==> src/rtl/onehot_scan_encoder.sv <==
// rtl/onehot_scan_encoder.sv - scans a captured request vector and streams the index of each set bit, lowest first
module onehot_scan_encoder #(
    parameter int N = 8,
    parameter int W = $clog2(N)
) (
    input  logic         clk,
    input  logic         rst_n,
    input  logic         in_valid,
    output logic         in_ready,
    input  logic [N-1:0] in_vec,
    output logic         out_valid,
    input  logic         out_ready,
    output logic [W-1:0] out_idx,
    output logic         out_last,
    output logic         out_none
);

    typedef enum logic {
        IDLE = 1'b0,
        SCAN = 1'b1
    } state_t;

    state_t         state_q,     state_d;
    logic [N-1:0]   pend_q,      pend_d;
    logic           in_ready_q,  in_ready_d;
    logic           out_valid_q, out_valid_d;
    logic [W-1:0]   out_idx_q,   out_idx_d;
    logic           out_last_q,  out_last_d;
    logic           out_none_q,  out_none_d;

    // Index of the lowest set bit; 0 for an all-zero vector.
    function automatic logic [W-1:0] low_idx(input logic [N-1:0] v);
        logic [W-1:0] r;
        r = '0;
        for (int i = N - 1; i >= 0; i--) begin
            if (v[i]) begin
                r = W'(i);
            end
        end
        return r;
    endfunction

    // True when at most one bit is set (zero counts, so the empty beat is last).
    function automatic logic at_most_one(input logic [N-1:0] v);
        return (v & (v - N'(1))) == '0;
    endfunction

    // Next-state logic; outputs are precomputed from the next pending vector so they leave flops.
    always_comb begin
        state_d     = state_q;
        pend_d      = pend_q;
        out_none_d  = out_none_q;
        case (state_q)
            IDLE: begin
                if (in_valid) begin
                    pend_d     = in_vec;
                    state_d    = SCAN;
                    out_none_d = (in_vec == '0);
                end
            end
            SCAN: begin
                if (out_ready) begin
                    if (out_last_q) begin
                        state_d    = IDLE;
                        pend_d     = '0;
                        out_none_d = 1'b0;
                    end else begin
                        // Clear the lowest set bit, i.e. the one just emitted.
                        pend_d = pend_q & (pend_q - N'(1));
                    end
                end
            end
            default: begin
                state_d    = IDLE;
                pend_d     = '0;
                out_none_d = 1'b0;
            end
        endcase

        in_ready_d  = (state_d == IDLE);
        out_valid_d = (state_d == SCAN);
        out_idx_d   = (state_d == SCAN) ? low_idx(pend_d) : '0;
        out_last_d  = (state_d == SCAN) && at_most_one(pend_d);
    end

    // Single state register for the FSM and all registered outputs.
    always_ff @(posedge clk or negedge rst_n) begin
        if (!rst_n) begin
            state_q     <= IDLE;
            pend_q      <= '0;
            in_ready_q  <= 1'b1;
            out_valid_q <= 1'b0;
            out_idx_q   <= '0;
            out_last_q  <= 1'b0;
            out_none_q  <= 1'b0;
        end else begin
            state_q     <= state_d;
            pend_q      <= pend_d;
            in_ready_q  <= in_ready_d;
            out_valid_q <= out_valid_d;
            out_idx_q   <= out_idx_d;
            out_last_q  <= out_last_d;
            out_none_q  <= out_none_d;
        end
    end

    assign in_ready  = in_ready_q;
    assign out_valid = out_valid_q;
    assign out_idx   = out_idx_q;
    assign out_last  = out_last_q;
    assign out_none  = out_none_q;

endmodule

==> config.mk <==
export PLATFORM = ihp-sg13g2
export DESIGN_NAME = onehot_scan_encoder
export DESIGN_NICKNAME = d
export VERILOG_FILES = /design/src/rtl/onehot_scan_encoder.sv
export SDC_FILE = /design/constraint.sdc
export NUM_CORES = 1
export LEC_CHECK = 0
export BUFFER_PORTS_ARGS = -buffer_cell sg13g2_buf_4
export CAP_MARGIN = 15
export CORE_AREA = 20 20 83 86
export CTS_CLUSTER_SIZE = 6
export DETAILED_ROUTE_END_ITERATION = 7
export DIE_AREA = 0 0 103 106
export GPL_TIMING_DRIVEN = 1
export SLEW_MARGIN = 20
export SYNTH_ARGS = -nofsm -noshare
export SYNTH_HDL_FRONTEND = slang
export SYNTH_SLANG_ARGS = --single-unit
==> constraint.sdc <==
create_clock -name clk -period 1.3 [get_ports clk]
set_input_delay 0.26 -clock clk [delete_from_list [all_inputs] [get_ports clk]]
set_output_delay 0.26 -clock clk [all_outputs]
set_load 0.005 [all_outputs]
==> results of run 1 <==
[report_power, final]
part	switching (mW)	internal, mW
logic	0.503	0.509
registers	0.0676	0.879
clock network	0.108	0.0955
[cells in the mapped netlist (2+ instances only)]
library cell	n	share of area, %
sg13g2_inv_1	12	4.4
sg13g2_a21o_1	2	1.7
sg13g2_nor2_1	9	4.4
sg13g2_a21oi_1	8	4.9
sg13g2_and2_1	5	3.0
sg13g2_mux2_1	2	2.4
sg13g2_a22oi_1	2	1.5
sg13g2_a221oi_1	2	2.0
sg13g2_o21ai_1	11	6.7
sg13g2_nor2b_1	2	1.2
sg13g2_nor3_1	4	2.4
sg13g2_dfrbpq_1	15	49
sg13g2_nand3_1	6	3.7
sg13g2_nand2_1	4	2.0
[layer usage]
metal / up-vias / wire, µm
Metal2: 366 / 1910
Metal5: - / 0
Metal4: 0 / 60
Metal3: 23 / 1290
Metal1: 448 / -
[repair_timing]
| action | in CTS | in global routing |
|---|---|---|
| setup endpoints to repair | 4 | 4 |
| pin swaps | 3 | 7 |
| resized for setup | 3 | 12 |
| setup buffers | 3 | 2 |
[registers in the layout, indices dropped and copies added (netlist names)]
signal	cells
out_valid	1
pend_q	8
out_idx	3
out_none	1
in_ready	1
out_last	1
[cells by family after synthesis]
group                  synth area share, %
AOI/OAI and AO/OA                     16.7
buffers and inverters                 5.98
DFF                                   49.4
muxes                                 3.78
and+or+nand+nor                       24.1
[area by class of cell]
type | count | area [µm²]
Inverter | 12 | 68.9
Multi-Input combinational cell | 67 | 706
Clock buffer | 7 | 59.9
Sequential cell | 15 | 738
Fill cell | 215 | 1690
Clock inverter | 1 | 5.44
Timing Repair Buffer | 48 | 508
[worst max-delay path by stage]
| stage | cells after the start | slack (ns) | startpoint | to |
|---|---|---|---|---|
| finish | 8 | 0.03 | out_last | out_last |
| CTS | 7 | 0.005 | out_last | out_last |
| global placement | 9 | -0.11 | in_valid | out_last |
| floorplan | 7 | 0.003 | out_ready | out_last |
| detailed placement | 9 | -0.13 | in_valid | out_last |
| global route | 8 | -0.08 | out_valid | out_last |
[cells in the final DEF, fill, tap and decap left out, types with 2 or more instances in the layout]
master            n
sg13g2_buf_1     27
sg13g2_buf_4     19
sg13g2_dfrbpq_1  13
sg13g2_inv_1     11
sg13g2_o21ai_1   11
sg13g2_nor2_1     8
sg13g2_buf_2      8
sg13g2_a21oi_1    6
sg13g2_nand3_1    6
sg13g2_nor3_2     4
sg13g2_and2_1     4
sg13g2_nand2_1    4
sg13g2_and2_2     2
sg13g2_a22oi_1    2
sg13g2_a21oi_2    2
sg13g2_inv_2      2
sg13g2_mux2_1     2
sg13g2_a21o_1     2
sg13g2_a221oi_1   2
sg13g2_dfrbpq_2   2
[per-stage QoR]
stage               setup WS (ns)  utilization, %  total power [mW]
global route              -0.0827            55.3              2.32
CTS                       0.00470            53.1              2.04
detailed placement         -0.126            50.6              1.80
floorplan                 0.00262               -              1.44
global placement           -0.107            50.6              1.79
finish                     0.0313            55.3              2.16
==> summary.txt, run 1 <==
STA
  – RSZ-0062 raised after global routing: true
  – Count of endpoints failing hold in the final timing report: 0
  – Fin Hold WS: 0.288 ns
  – Total negative slack for setup checks: 0 ns
  – Setup-violating endpoint count in the final report: 0
  – Worst rel slew slack: 90.4%
  – Maximum achievable frequency: a little under 0.8 GHz
  – Max-slew violation count: 0
  – Worst-margin pin slew: around 0.24 ns
  – Final worst-path cycle share: between 90% and 100%
  – Clock Skew: 0.00921 ns
  – Period minus WS final: about 1.3 ns
  – Pins over their fanout limit: 0

Layout
  – Share of post-route cells with drive strength above 1: 30.7%
  – Final cell count without fillers: 150
  – Area growth syn-to-layout: 40.2%
  – Number of nets at the end of the flow: between 150 and 200
  – Ant diodes: 0
  – Final design area excluding fillers: ~0.0021 mm²

Worst hold path
  – Worst min path class: input pin to async pin

Critical path
  – Critical path buffer and inverter count: 1
  – Type of the worst setup path: register to register
  – Reg-to-reg critical path endpoint: out_last
  – Critical path fanouts, max: 4
  – Cell depth of the worst flop-to-flop path: 8
  – Worst Path Arrival: 1.31 ns
  – Reg-to-reg slack, setup: approximately 0.031 ns
  – Cell type of the slowest stage on the worst timing path: sg13g2_dfrbpq_2
  – RR Startpoint: out_last
  – Critical Path, Cell by Cell: nand3_1 > and3_1 > a221oi_1 > nand3_1 > buf_4 > nor3_2 > o21ai_1 > a221oi_1
  – Worst endpoint required time: around 1.3 ns
  – Delay of the slowest critical-path stage: 0.21 ns
  – Critical Path Source Type: register
  – Endpoint type of the worst setup path: register
  – Largest delay contributor family on the critical path: simple AND/OR/NAND/NOR gates

Synth
  – Post-synthesis cell type count: 25
  – Register area share after synthesis: about half
  – Mapped Avg Cell Area: 15.7 µm²
  – Flip-flop and latch count after synthesis: 15
  – Post-synth net total: approximately 110
  – Gate count of the mapped netlist: 95
  – Commonest register cell after synthesis: sg13g2_dfrbpq_1
  – Mapped cell area: ~0.0015 mm²
  – Number of warnings reported in the yosys synthesis log: 1

Placement
  – Port-buffer cells: 18
  – Number of instances in the placed design: between 100 and 150
  – Placed standard-cell area: approximately 0.0019 mm²
  – Placed wire-length estimate: 2540 µm
  – Last weighted congestion value of the routability-driven placer: between 0.4 and 0.5

Status
  – Run status: finished clean

Die
  – Die ar.: approximately 0.011 mm²
  – Tap cell count: 0
  – Width of the die: 103 µm
  – Placeable core region: around 0.0038 mm²
  – Number of top-level pins: 19
  – Die Span Y: between 100 and 150 µm
  – Starting Density: roughly two fifths
  – Row count: 16

Routing
  – Detailed-routing iteration count for the pre-antenna-repair pass: 4
  – DR WL/cell: ~22 µm
  – Post-detailed-route via-to-cell ratio: 5.58
  – Detailed Route Iter0 Violations: 90
  – Routed via count: 837
  – Detailed-route wire length: approximately 3300 µm
  – DRC viols: 0
  – Antenna-violating nets left: 0

Global route
  – GRT Resource Usage Total: under 10%
  – Largest net degree at the start of global routing: 9
  – Antenna violations before repair: 0
  – First-pass GRT wire length: 5290 µm
  – Via count of the first global-routing pass: 870
  – Most crowded layer after global routing: Metal2
  – Metal3 Usage GRT: approximately 6.4%
  – Final global-route overflow total: 0
  – Global-route track usage on Metal4: less than 1%
  – Metal2 usage in global routing: between 10% and 20%

Clock tree
  – Hold-fix buffers, CTS: 0
  – TritonCTS Sinks: 15
  – Clk Tree Root Cell: sg13g2_buf_2
  – Number of buffers on the longest clock path: 2
  – Clock transition at the register clock pins on the worst setup and hold paths after CTS: 0.05 ns
  – Worst-skew pair later-pin latency: between 0.15 and 0.2 ns
  – TritonCTS clock tree: done
  – Number of buffers inserted during clock tree synthesis: 5
  – Level count of the clock H-tree: 2

Power and ir drop
  – Maximum VDD drop: between 10000 and 15000 µV
  – Pwr/cell area: slightly above 1000 mW/mm²
  – Pleak: 120 nW

Run
  – Number of violations of the max-capacitance limit: 0
(Power assumes the default switching activity.)
==> inputs of run 2 (changes only) <==
- ABC_AREA: default -> 1
==> summary.txt, run 2 <==
Routing
  – Detailed-route wire length: roughly 3000 µm
  – Antenna-violating nets left: 0
  – Detailed-routing iteration count for the pre-antenna-repair pass: 4
  – Routed via count: 800
  – DRC viols: 0
  – DR WL/cell: about 20 µm
  – Detailed Route Iter0 Violations: between 50 and 60
  – Post-detailed-route via-to-cell ratio: ~5.2

Placement
  – Placed wire-length estimate: ~2500 µm
  – Port-buffer cells: 18
  – Last weighted congestion value of the routability-driven placer: slightly below 0.5

Synth
  – Main area contributors after synthesis: sg13g2_dfrbpq_1, sg13g2_nand2_1, sg13g2_inv_1, sg13g2_a21oi_1, sg13g2_nand3_1
  – Dominant cell by count in the synthesized netlist: sg13g2_inv_1
  – Number of warnings reported in the yosys synthesis log: 1
  – Post-synthesis cell type count: 22
  – Commonest register cell after synthesis: sg13g2_dfrbpq_1
  – Flip-flop and latch count after synthesis: 15
  – Post-synth net total: 121
  – Cell types with the highest counts after synthesis: sg13g2_inv_1, sg13g2_nand2_1, sg13g2_dfrbpq_1, sg13g2_nor2_1
  – Gate count of the mapped netlist: roughly 110
  – Mapped cell area: 0.00153 mm²
  – Register area share after synthesis: between 40% and 50%
  – Dominant cell type by area after synthesis: sg13g2_dfrbpq_1
  – Share of the synthesized area in the top cell type: between 40% and 50%
  – Mapped Avg Cell Area: 14.0 µm²

Die
  – Starting Density: about two fifths
  – Die Span Y: between 100 and 150 µm
  – Tap cell count: 0
  – Placeable core region: 0.00377 mm²
  – Die ar.: about 0.011 mm²
  – Width of the die: a little over 100 µm
  – Number of top-level pins: 19
  – Row count: 16

Critical path
  – Delay of the slowest critical-path stage: 0.19 ns
  – Endpoint type of the worst setup path: register
  – Critical path fanouts, max: 3
  – Cell type of the slowest stage on the worst timing path: sg13g2_dfrbpq_2
  – Worst endpoint required time: around 1.3 ns
  – Critical Path Source Type: register
  – Largest delay contributor family on the critical path: simple AND/OR/NAND/NOR gates
  – Reg-to-reg critical path endpoint: out_last
  – Cell depth of the worst flop-to-flop path: 13
  – Most prevalent standard cell on the critical path: sg13g2_nor2_2
  – Crit path to: out_last
  – Launching element of the worst setup path: pend_q[1]
  – Type of the worst setup path: register to register
  – Critical path buffer and inverter count: 3
  – Critical Path, Cell by Cell: nor2_2 > nand2_2 > nand2_2 > nand3_1 > nor2b_2 > inv_1 > a22oi_1 > inv_2 > nor2_2 > inv_2 > nor2_2 > nor2b_1 > nor4_2
  – Reg-to-reg slack, setup: roughly 0.037 ns
  – Worst Path Arrival: ~1.3 ns
  – Number of gates on the worst path with buffers counted: 13
  – RR Startpoint: pend_q[1]

Clock tree
  – Worst-skew pair later-pin latency: around 0.18 ns
  – Clock transition at the register clock pins on the worst setup and hold paths after CTS: 0.05 ns
  – Number of buffers on the longest clock path: 2
  – TritonCTS Sinks: 15
  – Level count of the clock H-tree: 2
  – Clk Tree Root Cell: sg13g2_buf_2
  – Hold-fix buffers, CTS: 0
  – Number of buffers inserted during clock tree synthesis: 5
  – TritonCTS clock tree: done

Status
  – Run status: finished clean

Layout
  – Final standard cell utilization of the core: 53.1%
  – Area growth syn-to-layout: 31.2%
  – Biggest register: pend_q
  – Number of flip-flops under the largest register name: 8
  – Ant diodes: 0
  – Number of nets at the end of the flow: about 170
  – Commonest cells after routing, fill and taps aside: sg13g2_inv_1, sg13g2_buf_1, sg13g2_buf_4
  – Share of post-route cells with drive strength above 1: 28.1%

STA
  – Count of endpoints failing hold in the final timing report: 0
  – RSZ-0062 raised after global routing: true
  – Maximum achievable frequency: between 0.7 and 0.8 GHz
  – Fin Hold WS: about 0.27 ns
  – Worst rel slew slack: around nine tenths
  – Max-slew violation count: 0
  – Final worst-path cycle share: 97.2%
  – Worst-margin pin slew: around 0.20 ns
  – Period minus WS final: around 1.3 ns
  – Setup-violating endpoint count in the final report: 0
  – Pins over their fanout limit: 0
  – Clock Skew: 0.00651 ns

Global route
  – Via count of the first global-routing pass: about 850
  – Antenna violations before repair: 0
  – First-pass GRT wire length: between 4000 and 5000 µm
  – GRT Resource Usage Total: 4.12%
  – Largest net degree at the start of global routing: 9
  – Final global-route overflow total: 0

Power and ir drop
  – Pwr/cell area: just over 1000 mW/mm²
  – Maximum VDD drop: ~13000 µV
  – Pleak: ~120 nW

Run
  – Number of violations of the max-capacitance limit: 0

Worst hold path
  – Worst min path class: input pin to async pin
==> run 2: worst min-delay path by stage <==
stage / slack, ns / endpoint
after floorplan: 0.28 / out_none
after CTS: 0.27 / out_valid
after global routing: 0.26 / out_valid
final: 0.27 / out_valid
after detailed placement: 0.29 / out_none
after global placement: 0.29 / out_none
==> run 2: metrics by stage <==
step                      setup TNS (ns)  worst slack (ns)  area, µm²  power (mW)  std cells
final                                  0            0.0369       2000        2.08        153
after global placement           -0.0109           -0.0109       1930        1.84        145
after global routing              -0.151           -0.0808       2000        2.23        153
after floorplan                        0            0.0973       1530        1.50        109
after detailed placement         -0.0809           -0.0459       1930        1.86        145
after CTS                              0            0.0260       1980        2.05        151
==> run 2: cell families after synthesis <==
| family | count (synthesis) | share of synthesized area, % |
|---|---|---|
| compound gates | 17 | 10.8 |
| buf+inv | 25 | 11.0 |
| flops | 15 | 48.1 |
| simple gates | 52 | 30.1 |
==> run 2: final cells by class <==
type / instances / area [µm²]
Timing Repair Buffer: 39 / 430
Clock inverter: 1 / 5.44
Inverter: 24 / 154
Fill cell: 232 / 1770
Clock buffer: 5 / 45.4
Sequential cell: 15 / 742
Multi-Input combinational cell: 69 / 628
==> run 2: routing by layer <==
| layer | vias up | share of wire [%] | wire, µm | global-route usage (%) |
|---|---|---|---|---|
| Metal1 | 443 | - | - | - |
| Metal2 | 353 | 53 | 1590 | 10.0 |
| Metal3 | 4 | 47 | 1400 | 6.91 |
| Metal4 | 0 | 0.70 | 21 | 0 |
| Metal5 | - | 0 | 0 | 0 |
==> run 2: timing repair <==
item | 4_1_cts | 5_1_grt
resized for setup | 0 | 5
setup endpoints to repair | 0 | 4
setup buffers | 0 | 3
==> run 2: where the power goes <==
| part | total, mW | switching [mW] | internal, mW |
|---|---|---|---|
| sequential | 0.961 | 0.0645 | 0.897 |
| clock | 0.184 | 0.106 | 0.0783 |
| combinational | 0.933 | 0.496 | 0.437 |
==> inputs of run 3 (changes only) <==
- ABC_AREA: 1 -> default
- CELL_PAD_IN_SITES_DETAIL_PLACEMENT: default -> 1
- CELL_PAD_IN_SITES_GLOBAL_PLACEMENT: default -> 1
- CORE_AREA: 20 20 83 86 -> default
- CORE_MARGIN: default -> 20
- CORE_UTILIZATION: default -> 38
- DIE_AREA: 0 0 103 106 -> default
- PLACE_DENSITY_LB_ADDON: default -> 0.1
==> summary.txt, run 3 (synthesis gave the netlist of run 1 again) <==
STA
  – Worst rel slew slack: 92.4%
  – Period minus WS final: 1.31 ns
  – Clock Skew: approximately 0.013 ns
  – Count of endpoints failing hold in the final timing report: 0
  – Worst-margin pin slew: approximately 0.19 ns
  – Pins over their fanout limit: 0
  – Total negative slack for setup checks: -0.0133 ns
  – Worst path setup slack after routing: -0.0133 ns
  – Final worst-path cycle share: 101%
  – Max-slew violation count: 0
  – Setup-violating endpoint count in the final report: 1
  – RSZ-0062 raised after global routing: true
  – Maximum achievable frequency: roughly 0.76 GHz

Power and ir drop
  – Maximum VDD drop: around 10000 µV
  – Pwr/cell area: just over 1000 mW/mm²
  – PnR Total Power: between 2 and 2.5 mW
  – Pleak: ~79 nW

Placement
  – Number of instances in the placed design: approximately 140
  – Last weighted congestion value of the routability-driven placer: between 0.4 and 0.5
  – Port-buffer cells: 18
  – Post-place setup slack: -0.185 ns
  – Placed wire-length estimate: 3050 µm
  – Placed standard-cell area: a little under 0.002 mm²

Die
  – Starting Density: 42.1%
  – Die ar.: between 0.01 and 0.015 mm²
  – Die Span Y: between 100 and 150 µm
  – Placeable core region: between 0.003 and 0.004 mm²
  – Row count: 15
  – Number of top-level pins: 19
  – Tap cell count: 0
  – Width of the die: 103 µm

Routing
  – Post-detailed-route via-to-cell ratio: around 5.8
  – DRC viols: 0
  – Detailed Route Iter0 Violations: between 60 and 70
  – Detailed-routing iteration count for the pre-antenna-repair pass: 4
  – DR WL/cell: ~25 µm
  – Routed via count: roughly 940
  – Antenna-violating nets left: 0
  – Detailed-route wire length: slightly above 4000 µm

Clock tree
  – Hold-fix buffers, CTS: 0
  – Worst-skew pair later-pin latency: ~0.19 ns
  – Clk Tree Root Cell: sg13g2_buf_2
  – Number of buffers inserted during clock tree synthesis: 5
  – TritonCTS clock tree: done
  – Number of buffers on the longest clock path: 2
  – Level count of the clock H-tree: 2
  – Clock transition at the register clock pins on the worst setup and hold paths after CTS: roughly 0.060 ns
  – TritonCTS Sinks: 15

Critical path
  – Delay of the slowest critical-path stage: between 0.2 and 0.25 ns
  – Critical Path, Cell by Cell: buf_2 > nor2b_2 > buf_8 > mux2_1 > o21ai_1 > inv_2 > nor3_2 > o21ai_1 > a221oi_1
  – Endpoint type of the worst setup path: register
  – Worst Path Arrival: 1.36 ns
  – Type of the worst setup path: register to register
  – RR Startpoint: out_valid
  – Launching element of the worst setup path: out_valid
  – Most prevalent standard cell on the critical path: sg13g2_o21ai_1
  – Worst endpoint required time: around 1.3 ns
  – Critical path fanouts, max: 6
  – Critical Path Source Type: register
  – Cell type of the slowest stage on the worst timing path: sg13g2_dfrbpq_2

Layout
  – Share of post-route cells with drive strength above 1: 31.7%
  – Final cell count without fillers: approximately 160
  – Area growth syn-to-layout: 47.6%
  – Number of flip-flops under the largest register name: 8
  – Most common cell after layout, fill and taps aside: sg13g2_buf_1
  – Ant diodes: 0
  – Number of nets at the end of the flow: approximately 170
  – Final design area excluding fillers: between 0.002 and 0.0025 mm²
  – Biggest register: pend_q
  – Commonest cells after routing, fill and taps aside: sg13g2_buf_1, sg13g2_buf_4, sg13g2_dfrbpq_1

Global route
  – Antenna violations before repair: 0
  – Final global-route overflow total: 0
  – First-pass GRT wire length: roughly 6400 µm
  – GRT Resource Usage Total: slightly below 6%
  – Via count of the first global-routing pass: slightly below 1000
  – Largest net degree at the start of global routing: 9

Status
  – Failing checks: setup timing
  – Run status: finished, violations left

Run
  – Number of violations of the max-capacitance limit: 0

Worst hold path
  – Worst min path class: input pin to async pin
==> run 3: cell count changes in the layout (fill, tap and decap cells not counted), moves of 3 or more <==
cell            delta
sg13g2_o21ai_1     +5
sg13g2_buf_1      +14
sg13g2_and2_1      +3
sg13g2_nor2b_1     -3
sg13g2_nor3_2      +3
sg13g2_nand2_1    -15
sg13g2_buf_2       +5
sg13g2_inv_1       -9
==> run 3: final timing paths <==
kind / end / slack, ns / cells past startpoint
setup / recovery: out_last / -0.01 / 9
hold / removal: pend_q[4] / 0.27 / 1
setup reg to reg: out_last / -0.01 / 9
hold reg to reg: out_none / 0.31 / 2
max in group asynchronous: pend_q[2] / 0.76 / 2
min in group clk: out_none / 0.28 / 4
==> run 3: metal layers <==
metal   global-route usage, %  up-vias  wire length, µm
Metal5                      0        -                0
Metal4                      0        0              193
Metal3                   8.38       29             1620
Metal2                   16.1      436             2290
Metal1                      -      470                -
==> run 3: repair_timing <==
| item | CTS | global route |
|---|---|---|
| setup buffers | 10 | 2 |
| setup endpoints to repair | 4 | 7 |
| pin swaps | 5 | 4 |
| gates cloned | 0 | 0 |
| resized for setup | 5 | 15 |
==> run 3: final cells by class <==
class | instances | area (µm²)
fillers | 256 | 1340
clock inverters | 1 | 5.44
inverters | 12 | 72.6
flip-flops and latches | 15 | 738
multi-input cells | 67 | 704
repair buffers | 59 | 615
clock buffers | 7 | 59.9
==> run 3: worst max-delay path, delay by kind of cell (launching register included) <==
kind / cells / cell delay [ns]
compound gates: 3 / 0.28
mux: 1 / 0.15
buf+inv: 3 / 0.29
flops: 1 / 0.21
simple gates: 2 / 0.23
==> run 3: metrics by stage <==
| stage | hold slack, ns | util (%) |
|---|---|---|
| global route | 0.245 | 62.1 |
| CTS | 0.260 | 59.7 |
| floorplan | 0.284 | - |
| global placement | 0.293 | 55.1 |
| finish | 0.273 | 62.1 |
| detailed placement | 0.294 | 55.1 |
==> run 3: power by group <==
part           internal, mW  total (mW)  switching (mW)
clock network        0.0956       0.212           0.117
logic                 0.560        1.12           0.564
registers             0.879       0.943          0.0648
